**src/rtl/photonic_allocator_pkg.sv**
```systemverilog
// Shared defaults and types for the photonic crossbar slot allocator.
// Latency: n/a (definitions only).
// Backpressure: n/a (definitions only).
package photonic_allocator_pkg;

    // Default crossbar geometry.
    localparam int PA_PORTS     = 4;
    localparam int PA_BUF_DEPTH = 8;
    localparam int PA_DW        = $clog2(PA_PORTS);

    // One crossbar configuration row (one bit per source).
    typedef logic [PA_PORTS-1:0] cfg_row_t;
    // Port number / destination field.
    typedef logic [PA_DW-1:0]    port_idx_t;

endpackage

```
**src/rtl/photonic_allocator_rr_arbiter.sv**
```systemverilog
// Round-robin arbiter: one-hot grant to the first requester at or after ptr.
// Latency: combinational, no state (pointer is owned by the caller).
// Backpressure: none; gnt_vld low means nothing requested.
//
// Ports: req (request vector), ptr (highest-priority index),
//        gnt (one-hot grant), gnt_vld (some request granted).
module photonic_allocator_rr_arbiter #(
    parameter int N  = 4,
    parameter int IW = $clog2(N)
) (
    input  logic [N-1:0]  req,
    input  logic [IW-1:0] ptr,
    output logic [N-1:0]  gnt,
    output logic          gnt_vld
);

    logic [IW-1:0] idx;

    // N is a power of two, so the IW-bit add wraps the scan around naturally.
    always_comb begin
        gnt     = '0;
        gnt_vld = 1'b0;
        idx     = '0;
        for (int k = 0; k < N; k++) begin
            idx = ptr + IW'(k);
            if (!gnt_vld && req[idx]) begin
                gnt[idx] = 1'b1;
                gnt_vld  = 1'b1;
            end
        end
    end

endmodule

```
**src/rtl/photonic_allocator.sv**
```systemverilog
// Per-slot scheduler for the speculative photonic crossbar with per-port OEO buffers.
// Latency: inputs sampled at edge N, all outputs registered and valid after edge N.
// Backpressure: none; contention losers go to their own OEO buffer, or are dropped when it is full.
//
// Ports: clk, rst_n (async active-low); req_valid/req_dest (live packets);
//        buf_dest (head of each OEO buffer); switch_config / switch_config_buf
//        (crossbar rows, one per output); grant, buf_push, buf_pop, drop
//        (per-input pulses); buf_count (tracked occupancy); drop_cnt (saturating).
module photonic_allocator
    import photonic_allocator_pkg::*;
#(
    parameter int PORTS     = PA_PORTS,
    parameter int BUF_DEPTH = PA_BUF_DEPTH,
    parameter int DW        = $clog2(PORTS),
    localparam int CW       = $clog2(BUF_DEPTH + 1),
    localparam int AW       = $clog2(PORTS + 1)
) (
    input  logic                         clk,
    input  logic                         rst_n,
    input  logic [PORTS-1:0]             req_valid,
    input  logic [PORTS-1:0][DW-1:0]     req_dest,
    input  logic [PORTS-1:0][DW-1:0]     buf_dest,
    output logic [PORTS-1:0][PORTS-1:0]  switch_config,
    output logic [PORTS-1:0][PORTS-1:0]  switch_config_buf,
    output logic [PORTS-1:0]             grant,
    output logic [PORTS-1:0]             buf_push,
    output logic [PORTS-1:0]             buf_pop,
    output logic [PORTS-1:0]             drop,
    output logic [PORTS-1:0][CW-1:0]     buf_count,
    output logic [31:0]                  drop_cnt
);

    logic [PORTS-1:0][DW-1:0]    bptr_q, bptr_d;
    logic [PORTS-1:0][DW-1:0]    iptr_q, iptr_d;
    logic [PORTS-1:0][PORTS-1:0] buf_req, buf_gnt;
    logic [PORTS-1:0][PORTS-1:0] live_req, live_gnt;
    logic [PORTS-1:0]            buf_won, live_won;
    logic [PORTS-1:0]            pop_d, grant_d, push_d, drop_d;
    logic [PORTS-1:0][PORTS-1:0] cfg_d;
    logic [PORTS-1:0][CW-1:0]    count_d;
    logic [AW-1:0]               drop_add;
    logic [32:0]                 drop_sum;
    logic [31:0]                 drop_cnt_d;

    // Buffer stage requests: a buffer bids only when it holds a packet.
    // A self-addressed head is illegal and simply never bids.
    always_comb begin
        buf_req = '0;
        for (int j = 0; j < PORTS; j++) begin
            for (int i = 0; i < PORTS; i++) begin
                buf_req[j][i] = (buf_count[i] != '0) && (buf_dest[i] == DW'(j))
                              && (buf_dest[i] != DW'(i));
            end
        end
    end

    // Live stage requests: an output already claimed by a buffer is closed to live traffic.
    always_comb begin
        live_req = '0;
        for (int j = 0; j < PORTS; j++) begin
            for (int i = 0; i < PORTS; i++) begin
                live_req[j][i] = req_valid[i] && (req_dest[i] == DW'(j))
                               && (req_dest[i] != DW'(i)) && !buf_won[j];
            end
        end
    end

    for (genvar j = 0; j < PORTS; j++) begin : g_arb
        photonic_allocator_rr_arbiter #(.N(PORTS), .IW(DW)) u_buf_arb (
            .req     (buf_req[j]),
            .ptr     (bptr_q[j]),
            .gnt     (buf_gnt[j]),
            .gnt_vld (buf_won[j])
        );
        photonic_allocator_rr_arbiter #(.N(PORTS), .IW(DW)) u_live_arb (
            .req     (live_req[j]),
            .ptr     (iptr_q[j]),
            .gnt     (live_gnt[j]),
            .gnt_vld (live_won[j])
        );
    end

    // Merge per-output grants into per-input pulses, then divert or drop losers.
    // "Full" is judged after this slot's pop, so a full buffer that is also
    // sending its head can still absorb a loser.
    always_comb begin
        pop_d   = '0;
        grant_d = '0;
        push_d  = '0;
        drop_d  = '0;
        for (int j = 0; j < PORTS; j++) begin
            pop_d   = pop_d | buf_gnt[j];
            grant_d = grant_d | live_gnt[j];
        end
        for (int i = 0; i < PORTS; i++) begin
            if (req_valid[i] && (req_dest[i] != DW'(i)) && !grant_d[i]) begin
                if ((buf_count[i] == CW'(BUF_DEPTH)) && !pop_d[i]) begin
                    drop_d[i] = 1'b1;
                end else begin
                    push_d[i] = 1'b1;
                end
            end
        end
    end

    // Configuration rows, occupancy, pointers and drop total for the next slot.
    always_comb begin
        cfg_d    = '0;
        count_d  = buf_count;
        bptr_d   = bptr_q;
        iptr_d   = iptr_q;
        drop_add = '0;
        for (int j = 0; j < PORTS; j++) begin
            cfg_d[j]    = live_gnt[j];
            cfg_d[j][j] = push_d[j];   // diagonal bit routes input j into its own buffer
            // Pointer moves just past the winner; DW-bit truncation gives the mod PORTS wrap.
            for (int i = 0; i < PORTS; i++) begin
                if (buf_gnt[j][i]) begin
                    bptr_d[j] = DW'(i + 1);
                end
                if (live_gnt[j][i]) begin
                    iptr_d[j] = DW'(i + 1);
                end
            end
            case ({push_d[j], pop_d[j]})
                2'b10:   count_d[j] = buf_count[j] + CW'(1);
                2'b01:   count_d[j] = buf_count[j] - CW'(1);
                default: count_d[j] = buf_count[j];
            endcase
            drop_add = drop_add + AW'(drop_d[j]);
        end
        drop_sum   = {1'b0, drop_cnt} + 33'(drop_add);
        drop_cnt_d = drop_sum[32] ? '1 : drop_sum[31:0];
    end

    always_ff @(posedge clk or negedge rst_n) begin
        if (!rst_n) begin
            switch_config     <= '0;
            switch_config_buf <= '0;
            grant             <= '0;
            buf_push          <= '0;
            buf_pop           <= '0;
            drop              <= '0;
            buf_count         <= '0;
            drop_cnt          <= '0;
            bptr_q            <= '0;
            iptr_q            <= '0;
        end else begin
            switch_config     <= cfg_d;
            switch_config_buf <= buf_gnt;
            grant             <= grant_d;
            buf_push          <= push_d;
            buf_pop           <= pop_d;
            drop              <= drop_d;
            buf_count         <= count_d;
            drop_cnt          <= drop_cnt_d;
            bptr_q            <= bptr_d;
            iptr_q            <= iptr_d;
        end
    end

`ifndef SYNTHESIS
    // Self-addressed traffic is ignored by the logic above; flag it in simulation.
    for (genvar g = 0; g < PORTS; g++) begin : g_chk
        a_req_dest: assert property (@(posedge clk) disable iff (!rst_n)
            req_valid[g] |-> (req_dest[g] != DW'(g)));
        a_buf_dest: assert property (@(posedge clk) disable iff (!rst_n)
            (buf_count[g] != '0) |-> (buf_dest[g] != DW'(g)));
        a_count_rng: assert property (@(posedge clk) disable iff (!rst_n)
            buf_count[g] <= CW'(BUF_DEPTH));
    end
`endif

endmodule

```
**config.mk**
```make
export PLATFORM = ihp-sg13g2
export DESIGN_NAME = photonic_allocator
export DESIGN_NICKNAME = d
export VERILOG_FILES = /design/src/rtl/photonic_allocator_pkg.sv /design/src/rtl/photonic_allocator_rr_arbiter.sv /design/src/rtl/photonic_allocator.sv
export SDC_FILE = /design/constraint.sdc
export NUM_CORES = 1
export LEC_CHECK = 0
export ABC_AREA = 1
export BUFFER_PORTS_ARGS = -buffer_cell sg13g2_buf_2
export CAP_MARGIN = 20
export CELL_PAD_IN_SITES_DETAIL_PLACEMENT = 2
export CELL_PAD_IN_SITES_GLOBAL_PLACEMENT = 2
export CORE_MARGIN = 20
export CORE_UTILIZATION = 24
export DETAILED_ROUTE_END_ITERATION = 10
export GPL_TIMING_DRIVEN = 0
export PLACE_DENSITY_LB_ADDON = 0.1
export SYNTH_ARGS = -nofsm -noshare
export SYNTH_HDL_FRONTEND = slang
export SYNTH_SLANG_ARGS = --single-unit
```
**constraint.sdc**
```tcl
create_clock -name clk -period 3.3 [get_ports clk]
set_input_delay 0.165 -clock clk [delete_from_list [all_inputs] [get_ports clk]]
set_output_delay 0.165 -clock clk [all_outputs]
set_load 0.01 [all_outputs]
```
==> impl.org, run 1 <==
** Route
- In the final routing, the length of wire on Metal2 measures 18860 um.
- The first detailed-routing pass ran for 4 iterations.
- Detailed-route via count :: ~6600
- Number of DRC markers in iteration 0 :: 208
- Wires add up to 34690 um.
- Summed over all nets, wire length on Metal4 after detailed routing comes to 274 um.
- After detailed routing, the average wire length per cell comes to 28.72 um.
- After detailed routing, the number of vias per cell comes to between 5 and 6.
- Number of nets still failing antenna checks after routing :: 0
- In the detailed route, the total length drawn on Metal3 is 15560 um.
- # DRC :: 0

** Worst setup path
- The cell family contributing the most delay on the critical path is simple AND/OR/NAND/NOR gates.
- Along the worst path, the maximum fanout reaches 8.
- Buffers and inverters on the worst path :: 11
- For the worst setup path, the data required time is about 3.5 ns.
- In this run the register-to-register setup slack is -0.74 ns.
- Worst setup SP type :: register
- STA classifies the critical path endpoint as a register.
- The worst register-to-register path begins at bptr_q[6].
- Endpoint of the lowest-slack register-to-register path :: drop_cnt[3]
- Count of cells along the worst register-to-register path :: 39
- The worst setup path is of the register to register kind.
- For this design, the slowest cell found on the critical path is dfrbpq_1.
- Critical path's largest stage delay :: between 0.2 and 0.3 ns
- At the worst endpoint, the arrival time is between 4 and 5 ns.

** Pwr
- Leakage :: 2.026 uW
- Sequential group share of total power :: 36.1%
- Clock group share of total power :: 17.4%
- Internal power :: 4406 uW
- IR analysis of the VDD net gives a maximum drop of approximately 0.0098 V.
- Summed over all nets, the switching power comes to between 2000 and 2500 uW.
- Power Dens Cells :: 447.8 mW/mm^2
- Switching share of power :: 35.81%
- Combinational logic burns 46.5% of the power.

** Finish
- Fill cells in the final layout number approximately 3400.
- Fraction of final layout cells with drive strength greater than 1 :: 21.94%
- The final layout contains 1218 nets.
- The area growth from synthesis to layout is 33.00%.
- After the flow finishes, the layout carries non-filler instances totaling 1208.
- Number of inserted diodes :: 0
- At the end of the flow the core is filled with cells to 32.52%.

** Timing
- Highest Clock Rate :: approximately 250 MHz
- Final setup slack of the worst path :: -0.7408 ns
- Clock period minus final worst setup slack :: 4.041 ns
- At the pin with the least slew margin, the transition time is 0.4420 ns.
- Headroom to the max-slew limit :: 82.37%
- Across the routed clock network, the largest skew measured is 0.006563 ns.
- Final hold analysis gives a worst-case slack of 0.1746 ns.
- Final critical-path share of the clock period :: 122.4%
- Summed negative setup slack over all endpoints :: -23.29 ns
- RSZ-0062 raised after global routing :: true
- Max Slew Vio Count :: 0
- Setup violations remaining at the end of the flow were counted as 35.
- Number of max-fanout violations in the final report :: 1
- Hold violation total from the final report :: 0

** Yosys
- Synthesis instantiated 36 different standard cells from the library.
- Among all flip-flop cells after synthesis, the most frequent one is dfrbpq_1.
- Averaged over all synthesized cells, the footprint is 13.19 um^2.
- Post-synth top cells :: nand2_1, inv_1, dfrbpq_1
- Post-Syn Area :: 0.01153 mm^2
- In this run, synthesis produced a sequential element count of 104.
- Post-synthesis sequential area ratio :: 44.19%
- Of the post-synthesis cell area, the dominant cell type holds between 40 and 50%.
- Ranked by total cell area, the synthesized netlist is headed by dfrbpq_1, nand2_1, nand3_1, nor2_1, inv_1.
- Warnings from Yosys :: 1
- Among all cell types in the netlist, the one instantiated most often is nand2_1.
- Synth Instances :: 874
- Library cell occupying the most area in the post-synthesis netlist :: dfrbpq_1

** CTS
- Cts bufs inserted :: 17
- TritonCTS built the clock tree.
- After clock tree synthesis, the clock-pin slew on the worst setup and hold paths is 0.03 ns.
- Counting along the longest clock path gives a buffer depth of 2.
- Clock tree sinks :: 104
- Clock Latency Late Sink :: approximately 0.3 ns
- Root Buffer :: buf_8
- Level count of the clock H-tree :: 4

** GRT
- Maximum number of pins on one net before global-route repair :: 17
- Initial antenna violation count :: 0
- Total grt overflow :: 0
- GR Util All Layers :: 7.022%
- Global-route wire length before repair :: around 53000 um
- The number of global-route vias before repair came to 7346.

** Worst hold path
- Hold Crit Start :: req_valid[1]
- The worst hold path belongs to the class input pin to register.
- Along the worst hold path, the cell count comes to 4.
- Min-Delay Endpoint :: buf_push[1]

** Floorplanning
- In this run the core area contains 57 standard-cell rows.
- 118 I/O pins were placed.
- Die Span Y :: 259.2 um
- The die covers 0.06718 mm^2.
- Count of inserted tapcells :: 0
- Core box area :: 0.04716 mm^2
- Die outline width :: 259.2 um
- Initial core utilization :: 24.45%

** Run status
- Outcome :: finished with violations
- The checks that failed: fanout limit, setup timing.

** Placement
- Port buffering added 113 buffers.
- At the end of routability-driven placement, the weighted congestion stood at 0.4849.
- After detailed placement, the design holds a cell count of 1015.
- Detailed placement ended at an HPWL of around 25000 um.

** Flow run
- Maximum capacitance violations :: 0
[worst max-delay path by stage]
stage               cells past startpoint           end     startpoint
global route                           37   drop_cnt[3]   buf_count[9]
finish                                 39   drop_cnt[3]      bptr_q[6]
global placement                       30  drop_cnt[16]  buf_count[12]
floorplan                              32  drop_cnt[14]   buf_count[5]
CTS                                    35   drop_cnt[3]  buf_count[10]
detailed placement                     33  drop_cnt[23]  buf_count[12]
[metrics by stage]
step / worst slack, ns / instance area (um^2) / total power (uW)
global route: -1.175 / 15340 / 7420
floorplan: -0.2295 / 11570 / 4233
global placement: -1.618 / 12600 / 5110
finish: -0.7408 / 15340 / 6868
detailed placement: -2.227 / 12780 / 5125
CTS: -0.7221 / 15160 / 6799
[metal layers]
metal	part of all wire (%)	track usage (%)	vias to the layer above
Metal5	0	0	-
Metal3	45	11.34	24
Metal1	-	-	3522
Metal4	0.79	0	0
Metal2	54	17.34	3010
[registers in the layout, summed over array words and instances (netlist names)]
name and cells:
buf_push 4, drop 4, buf_pop 4, switch_config_buf 12, buf_count 16, iptr_q 8
switch_config 12, drop_cnt 32, grant 4, bptr_q 8
[power groups by stage]
stage                     Sequential [uW]  Clock (uW)  Combinational (uW)
after global routing                 2510        1280                3630
final                                2480        1190                3190
after detailed placement             2500           0                2620
after CTS                            2490        1230                3080
after global placement               2510           0                2600
after floorplan                      2520           0                1710
[cells in the final DEF, fill, tap and decap left out, drive strengths merged]
master	synthesis	final
inv	131	139
nor2	103	103
and3	4	4
a21o	2	2
and2	9	9
xor2	3	3
or2	2	2
o21ai	46	46
nor3	34	34
a221oi	1	1
nand4	20	20
nor4	3	3
or4	1	1
xnor2	27	27
dfrbpq	104	104
nor2b	23	23
nand3b	7	7
tielo	1	4
a21oi	34	34
nand2	174	174
a22oi	3	3
buf	23	346
nand3	86	86
or3	1	1
nand2b	32	32
[cell type report]
type	count	area (um^2)	share of cell area, %
plain buffers	23	237.7	1.550
clock buffers	23	792.9	5.170
clock inverters	8	43.55	0.2840
inverters	131	738.5	4.815
multi-input cells	615	5703	37.19
flip-flops and latches	104	5108	33.31
tie cells	4	29.03	0.1893
repair buffers	300	2684	17.50
[repair_timing]
action / 4_1_cts / 5_1_grt
setup buffers: 162 / 49
pin swaps: 46 / 43
gates cloned: 0 / 0
gates resized for setup: 63 / 34
endpoints found under the setup margin: 42 / 43
hold buffers: 0 / 0
[kinds of logic after synthesis]
kind of cell,after synthesis,synth area share [%]
flops,104,44.19
simple gates,499,36.85
other cells,1,0.06294
compound gates,86,6.970
buf+inv,154,8.151
xor+xnor,30,3.777
[worst reg2reg max path, delay by kind of cell, from the launching register on]
family          cells  stage delay (ns)
simple gates       24             2.40
compound gates      4             0.23
flops               1             0.25
buf+inv            11             1.04
(Power assumes the default switching activity.)
==> run 2, diff against run 1 <==
Settings changed: ABC_AREA 1 to unset.
==> impl.org, run 2 <==
** Timing
- The count of final max-slew check failures came to 0 (unchanged).
- The clock period minus final worst setup slack is 3.108 ns (was 4.041 ns).
- Final setup violation count :: 0 (was 35)
- The clock skew after layout came to 0.008085 ns (was 0.006563 ns).
- The number of endpoints with negative hold slack in the final report came to 0 (unchanged).
- The number of max-fanout violations in the final report is 1 (unchanged).
- The post-route setup TNS was 0 ns (was -23.29 ns).
- The post-layout worst setup margin was 0.1918 ns (was -0.7408 ns).
- The slew at the pin with the worst max-slew slack came to 0.3782 ns (was 0.4420 ns).
- Highest Clock Rate :: 321.7 MHz (was 247.5 MHz)
- Headroom to the max-slew limit :: 84.92% (was 82.37%)
- Final critical-path share of the clock period :: 94.19% (was 122.4%)

** Yosys
- Yosys reg bits :: 104 (unchanged)
- The area share of the largest cell type after synthesis came to 46.77% (was 44.19%).
- The largest area contributor in the netlist is dfrbpq_1 (unchanged).
- Post-synthesis sequential area ratio :: 46.77% (was 44.19%)
- Post-synth top cells :: dfrbpq_1, o21ai_1, a21oi_1, nor2_1, nand2_1 (was nand2_1, inv_1, dfrbpq_1)
- Count of distinct cell types in the synthesized netlist :: 39 (was 36)
- The Yosys warning count is 1 (unchanged).
- The library cell with the highest instance count after synthesis is dfrbpq_1 (was nand2_1).
- The post-synthesis instance area was 0.01089 mm^2 (was 0.01153 mm^2).
- Post-Synthesis Mean Instance Area :: 16.00 um^2 (was 13.19 um^2)
- The number of instances in the synthesized netlist is 681 (was 874).
- Dominant cells by area after synthesis :: dfrbpq_1, o21ai_1, a21oi_1, nor2_1, nand2_1 (was dfrbpq_1, nand2_1, nand3_1, nor2_1, inv_1)
- Dominant synthesized flop cell :: dfrbpq_1 (unchanged)

** Finish
- The final standard cell area without fillers was 0.01320 mm^2 (was 0.01534 mm^2).
- Number of inserted diodes :: 0 (unchanged)
- Biggest regs: drop_cnt x32, buf_count x16 (unchanged).
- The synthesis-to-layout area growth was 21.14% (was 33.00%).
- FILL cells :: 3142 (was 3439)
- Leading cell type in the layout, fill and taps excluded :: buf_2 (was buf_1)
- Number of non-filler instances in the completed layout :: 876 (was 1208)
- Fraction of final layout cells with drive strength greater than 1 :: 22.15% (was 21.94%)
- The number of flip-flops in the largest register was 32 (unchanged).
- The register ranked first by flip-flop count is drop_cnt (unchanged).
- Highest-count cells in the layout ignoring fill and taps :: buf_2, dfrbpq_1, buf_1, o21ai_1 (was buf_1, nand2_1, buf_2, inv_1, dfrbpq_1)
- The number of nets in the layout came to 892 (was 1218).

** Worst setup path
- Setup crit end kind :: register (unchanged)
- Critical path's largest stage delay :: 0.22 ns (was 0.25 ns)
- The data required time at the worst endpoint is 3.48 ns (was 3.47 ns).
- By instance count, the cell type seen most on the critical path is buf_1.
- Crit Reg-Reg Startpoint :: buf_count[8] (was bptr_q[6])
- The nature of the critical path startpoint is a register (unchanged).
- Startpoint of the most critical setup path :: buf_count[8] (was bptr_q[6])
- Slowest cell on crit path :: a22oi_1 (was dfrbpq_1)
- The worst-path maximum fanout is 8 (unchanged).
- The worst setup path category is register to register (unchanged).
- The data arrival time of the worst path came to 3.29 ns (was 4.21 ns).

** Route
- Number of DRC markers in iteration 0 :: 191 (was 208)
- Detailed-route via count :: 5377 (was 6556)
- Number of nets still failing antenna checks after routing :: 0 (unchanged)
- Total detailed-routing wirelength :: 29470 um (was 34690 um)
- # DRC :: 0 (unchanged)
- The per-cell via count in the routed design was 6.138 (was 5.427).
- The number of iterations in the first detailed-routing pass is 4 (unchanged).
- Average wire length per cell after detail routing :: 33.64 um (was 28.72 um)

** Pwr
- Switching share of power :: 25.61% (was 35.81%)
- The internal power component is 3305 uW (was 4406 uW).
- The maximum VDD drop was 0.006248 V (was 0.009771 V).
- The leakage power figure was 1.984 uW (was 2.026 uW).
- Sequential group share of total power :: 49.7% (was 36.1%)
- The ratio of total power to cell area came to 336.9 mW/mm^2 (was 447.8 mW/mm^2).
- The combinational share of power came to 24.6% (was 46.5%).
- The power share of the clock group is 25.7% (was 17.4%).
- Switching power of the nets :: 1139 uW (was 2459 uW)

** CTS
- Clock tree sinks :: 104 (unchanged)
- Root Buffer :: buf_8 (unchanged)
- The TritonCTS clock tree is built (unchanged).
- Bufs on Longest Clock Path :: 2 (unchanged)
- Level count of the clock H-tree :: 4 (unchanged)
- Hold bufs inserted after CTS :: 0 (unchanged)
- Clock Latency Late Sink :: 0.30 ns (about the same)
- Cts bufs inserted :: 17 (unchanged)
- Clk pin slew, worst setup/hold paths :: 0.03 ns (about the same)

** Floorplanning
- The area inside the core boundary came to 0.04421 mm^2 (was 0.04716 mm^2).
- The starting density of the core is 24.64% (was 24.45%).
- The die boundary width was 253.1 um (was 259.2 um).
- Number of cell rows :: 55 (was 57)
- The count of pins on the block boundary was 118 (unchanged).
- The number of well-tap cells placed was 0 (unchanged).
- The floorplan die area was 0.06403 mm^2 (was 0.06718 mm^2).
- Die Span Y :: 253.1 um (was 259.2 um)

** Flow run
- Maximum capacitance violations :: 0 (unchanged)

** GRT
- The maximum number of pins on one net before global-route repair is 17 (unchanged).
- The global-route usage over all layers was 6.037% (was 7.022%).
- Via count of the first global-routing pass :: 5865 (was 7346)
- The number of antenna violations at the first check in global routing came to 0 (unchanged).
- The overall overflow remaining after global route came to 0 (unchanged).
- Global-route Metal3 utilization :: 9.214% (was 11.34%)
- The highest-utilization routing layer at the global route stage is Metal2 (unchanged).
- Global-route wire length before repair :: 44070 um (was 53490 um)
- GRT Metal4 Usage :: 0.1149% (was 0%)
- GR Layer Usage Metal2 :: 15.50% (was 17.34%)

** Placement
- The number of buffers inserted by port buffering is 113 (unchanged).
- The detailed placer's ending HPWL is 23370 um (was 25170 um).
- Placed inst area :: 0.01215 mm^2 (was 0.01278 mm^2)
- Routability-driven placement congestion ratio :: 0.5296 (was 0.4849)
- The number of placed cells counting well taps is 826 (was 1015).
- The worst slack at placement is -0.4755 ns (was -2.227 ns).

** Worst hold path
- The start point of the worst hold path is buf_dest[4] (was req_valid[1]).
- Worst hold path type :: input pin to register (unchanged)

** Run status
- Violations in the final reports :: fanout limit (was fanout limit, setup timing)
- Outcome :: finished with violations (unchanged)
==> run 2: repair_timing <==
| action | CTS | global route |
|---|---|---|
| pin swaps | 1 | 8 |
| resized for setup | 8 | 3 |
| gates cloned | 0 | 0 |
| setup endpoints to repair | 30 | 24 |
| setup buffers | 1 | 24 |
==> run 2: worst max-delay path, delay by kind of cell, from the launching register on <==
kind | cells | cell delay, ns
compound gates | 1 | 0.22
flops | 1 | 0.19
buf+inv | 18 | 1.55
xor+xnor | 1 | 0.11
simple gates | 8 | 0.92
==> run 2: power groups by stage <==
stage               Sequential (uW)  Combinational [uW]  Clock (uW)
detailed placement             2230                1090           0
finish                         2210                1100        1140
global route                   2230                1220        1230
floorplan                      2230                 663           0
global placement               2220                1040           0
CTS                            2210                1100        1180
==> run 2: final timing paths <==
check | end | slack (ns) | depth (start not counted)
min | bptr_q[3] | 0.13 | 3
min in group asynchronous | drop_cnt[4] | 0.27 | 2
max in group asynchronous | grant[0] | 2.10 | 6
max reg2reg | drop_cnt[1] | 0.19 | 28
max | drop_cnt[1] | 0.19 | 28
min reg2reg | buf_count[7] | 0.31 | 1
==> run 2: cell families (layout without fill, tap and decap cells) <==
family	after synthesis	in the layout	share of synthesized area, %
xor gates and xnor gates	25	25	3.331
muxes	5	5	0.8328
AOI/OAI and AO/OA	135	135	11.99
and+or+nand+nor	323	323	28.95
DFF	104	104	46.77
other	1	4	0.06663
buffers and inverters	88	280	8.062
==> run 2: cell type report <==
| class | count | area [um^2] | share of cell area, % |
|---|---|---|---|
| Buffer | 50 | 665.9 | 5.046 |
| Clock buffer | 17 | 749.3 | 5.679 |
| Inverter | 38 | 212.3 | 1.609 |
| Sequential cell | 104 | 5095 | 38.61 |
| Multi-Input combinational cell | 488 | 4930 | 37.36 |
| Clock inverter | 8 | 43.55 | 0.3300 |
| Tie cell | 4 | 29.03 | 0.2200 |
| Timing Repair Buffer | 167 | 1471 | 11.15 |
==> run 2: metal layers <==
| layer | share of wire, % | wire (um) | up-vias |
|---|---|---|---|
| Metal5 | 0 | 0 | - |
| Metal4 | 0.49 | 145 | 0 |
| Metal3 | 42 | 12360 | 31 |
| Metal2 | 58 | 16960 | 2544 |
| Metal1 | - | - | 2802 |
==> run 2: through the flow <==
stage               util [%]  hold slack, ns  total power (uW)
global placement       27.01          0.2960              3262
global route           29.85          0.1321              4686
finish                 29.85          0.1315              4446
floorplan                  -          0.2620              2892
CTS                    29.35          0.1206              4495
detailed placement     27.49          0.3075              3315
==> run 3, diff against run 2 <==
Settings changed: CORE_UTILIZATION 24 to 33, SLEW_MARGIN set to 20.
==> impl.org, run 3 (same netlist as run 2, synthesis figures left out) <==
** Run status
- Outcome: finished with violations (unchanged).
- Violations in the final reports :: fanout limit (unchanged)

** CTS
- The root buffer cell is buf_8 (unchanged).
- Level count of the clock H-tree :: 4 (unchanged)
- CTS tree :: built (unchanged)
- Clk pin slew, worst setup/hold paths :: 0.03 ns (about the same)
- The buffer levels on the longest clock path was 2 (unchanged).
- Clock tree sinks :: 104 (unchanged)
- The CTS buffer count was 17 (unchanged).
- The number of buffers added to fix hold violations after cts is 0 (unchanged).
- Clock Latency Late Sink :: 0.31 ns (was 0.30 ns)

** Finish
- Leading cell type in the layout, fill and taps excluded :: buf_2 (unchanged)
- Layout overhead on the synthesized area :: 20.65% (was 21.14%)
- Biggest regs: drop_cnt x32, buf_count x16 (unchanged).
- Number of inserted diodes :: 0 (unchanged)
- Number of non-filler instances in the completed layout :: 869 (was 876)
- The number of flip-flops in the largest register is 32 (unchanged).
- The register ranked first by flip-flop count is drop_cnt (unchanged).
- The number of nets in the layout came to 885 (was 892).
- Final cell utilization of the core :: 40.77% (was 29.85%)
- Fraction of final layout cells with drive strength greater than 1 :: 22.55% (was 22.15%)
- Highest-count cells in the layout ignoring fill and taps :: buf_2, dfrbpq_1, buf_1, o21ai_1 (unchanged)

** Placement
- DP Worst Slack :: -0.3408 ns (was -0.4755 ns)
- Port Buffers :: 113 (unchanged)
- The number of placed cells counting well taps was 825 (was 826).
- Final HPWL from detailed placement :: 21550 um (was 23370 um)
- Routability-driven placement congestion ratio :: 0.5196 (was 0.5296)

** Timing
- Final setup violation count :: 0 (unchanged)
- The clock skew after layout is 0.006699 ns (was 0.008085 ns).
- Final setup slack of the worst path :: 0.2919 ns (was 0.1918 ns)
- Pin slew with the least headroom to its limit :: 0.4592 ns (was 0.3782 ns)
- The part of the cycle the worst path needs came to 91.15% (was 94.19%).
- The tightest slew margin relative to the limit came to 81.69% (was 84.92%).
- Summed negative setup slack over all endpoints :: 0 ns (unchanged)
- The number of max-fanout violations in the final report was 1 (unchanged).
- The number of endpoints with negative hold slack in the final report was 0 (unchanged).
- RSZ-0062 raised after global routing :: false
- Clock period minus final worst setup slack :: 3.008 ns (was 3.108 ns)
- The count of final max-slew check failures was 0 (unchanged).
- The upper clock frequency limit came to 332.4 MHz (was 321.7 MHz).

** Pwr
- Peak VDD IR :: 0.01014 V (was 0.006248 V)
- Power Dens Cells :: 337.0 mW/mm^2 (was 336.9 mW/mm^2)
- Clock group share of total power :: 25.8% (was 25.7%)
- Leakage :: 1.247 uW (was 1.984 uW)
- The switching share of total power came to 25.40% (was 25.61%).
- Portion of total power attributed to combinational logic :: 24.3% (was 24.6%)
- Switching power of the nets :: 1125 uW (was 1139 uW)
- Sequential group share of total power :: 49.8% (was 49.7%)
- The internal power component is 3303 uW (was 3305 uW).

** Worst setup path
- The worst setup path category was register to register (unchanged).
- The data arrival time of the worst path was 3.18 ns (was 3.29 ns).
- Critical path depth :: 22 (was 28)
- Worst setup SP type :: register (unchanged)
- The critical path's top delay family was buffers and inverters (unchanged).
- Worst-case register-to-register setup slack :: 0.29 ns (was 0.19 ns)
- The number of buffer and inverter stages on the critical path is 11 (was 18).
- Count of cells along the worst register-to-register path :: 22 (was 28)
- Most common cell type on the critical path :: buf_2 (was buf_1)
- The terminus of the critical flop-to-flop path is drop_cnt[8] (was drop_cnt[1]).
- Setup crit end kind :: register (unchanged)
- Cell-by-cell trace of the critical path :: buf_8 -> buf_2 -> or4_1 -> buf_4 -> buf_2 -> nand4_1 -> and4_1 -> or4_1 -> nor4_2 -> buf_2 -> buf_2 -> nand3_1 -> a21o_1 -> a21oi_1 -> a21o_1 -> buf_8 -> buf_2 -> nand3_1 -> buf_8 -> buf_16 -> buf_2 -> o21ai_1
- Crit Reg-Reg Startpoint :: buf_count[0] (was buf_count[8])
- The worst-path maximum fanout is 8 (unchanged).
- The library cell contributing the largest single delay on the critical path is or4_1 (was a22oi_1).
- The end point of the critical path is drop_cnt[8] (was drop_cnt[1]).
- The data required time at the worst endpoint is 3.47 ns (was 3.48 ns).
- Startpoint of the most critical setup path :: buf_count[0] (was buf_count[8])
- The maximum single-stage delay on the critical path was 0.22 ns (about the same).

** Route
- Total detailed-routing wirelength :: 27740 um (was 29470 um)
- Total length of routed Metal4 wires :: 143 um (was 145 um)
- Number of nets still failing antenna checks after routing :: 0 (unchanged)
- The number of iterations in the first detailed-routing pass was 4 (unchanged).
- Total Metal3 wirelength after detailed routing :: 11820 um (was 12360 um)
- # DRC :: 0 (unchanged)
- Detailed-route via count :: 5370 (was 5377)
- Metal2 wire length :: 15770 um (was 16960 um)
- Average wire length per cell after detail routing :: 31.92 um (was 33.64 um)
- Number of DRC markers in iteration 0 :: 246 (was 191)
- The per-cell via count in the routed design was 6.180 (was 6.138).

** Floorplanning
- Core box area :: 0.03223 mm^2 (was 0.04421 mm^2)
- Die outline width :: 221.7 um (was 253.1 um)
- The floorplan die area is 0.04915 mm^2 (was 0.06403 mm^2).
- Number of cell rows :: 47 (was 55)
- The starting density of the core was 33.79% (was 24.64%).
- Die Span Y :: 221.7 um (was 253.1 um)
- The number of well-tap cells placed was 0 (unchanged).
- The count of pins on the block boundary was 118 (unchanged).

** GRT
- Maximum number of pins on one net before global-route repair :: 17 (unchanged)
- Total grt overflow :: 0 (unchanged)
- GR Util All Layers :: 7.670% (was 6.037%)
- The number of antenna violations at the first check in global routing is 0 (unchanged).
- The global-route wire length before repair was 42910 um (was 44070 um).
- The number of global-route vias before repair was 5901 (was 5865).

** Flow run
- The max-cap check violation count came to 0 (unchanged).

** Worst hold path
- The worst hold-check path type is input pin to register (unchanged).
run 3: routing by layer:
metal,share of wire (%),vias to the layer above,GRT usage (%)
Metal5,0,-,0
Metal2,57,2545,19.98
Metal1,-,2784,-
Metal3,43,41,11.62
Metal4,0.52,0,0
run 3: worst min path at each step:
stage,from,endpoint,cells past startpoint
4_1_cts,buf_dest[4],bptr_q[3],3
5_1_grt,buf_dest[3],switch_config_buf[1],4
3_5_place_dp,buf_count[7],buf_count[7],1
3_3_place_gp,buf_count[7],buf_count[7],1
2_1_floorplan,rst_n,bptr_q[0],0
6_report,buf_dest[4],bptr_q[3],3
run 3: timing repair:
action | in CTS | in global routing
resized for setup | 6 | 6
setup buffers | 11 | 8
endpoints found under the setup margin | 27 | 23
pin swaps | 9 | 11
run 3: worst min-delay path, delay by kind of cell:
family / cells / cell delay, ns
AO/OA/AOI/OAI: 1 / 0.06
buffers and inverters: 1 / 0.08
AND/OR/NAND/NOR: 1 / 0.07
run 3: power groups by stage:
stage	Sequential [uW]	Combinational, uW	Clock [uW]
final	2210	1080	1140
after global routing	2240	1200	1220
after CTS	2210	1090	1170
after detailed placement	2230	1070	0
after global placement	2220	1010	0
after floorplan	2230	663	0
run 3: cell type report:
cell class                      instances  area, um^2
Multi-Input combinational cell        488        4941
Clock inverter                          8       43.55
Clock buffer                           17       749.3
Fill cell                            2183       19090
Tie cell                                4       29.03
Buffer                                 50       665.9
Sequential cell                       104        5095
Inverter                               38       212.3
Timing Repair Buffer                  160        1408
run 3: metrics by stage:
step	hold slack, ns	instance area, um^2	total power, uW
final	0.1108	13140	4429
after global placement	0.2930	11940	3232
after floorplan	0.2620	10920	2892
after global routing	0.1170	13140	4659
after detailed placement	0.3052	12140	3293
after CTS	0.1017	13050	4470
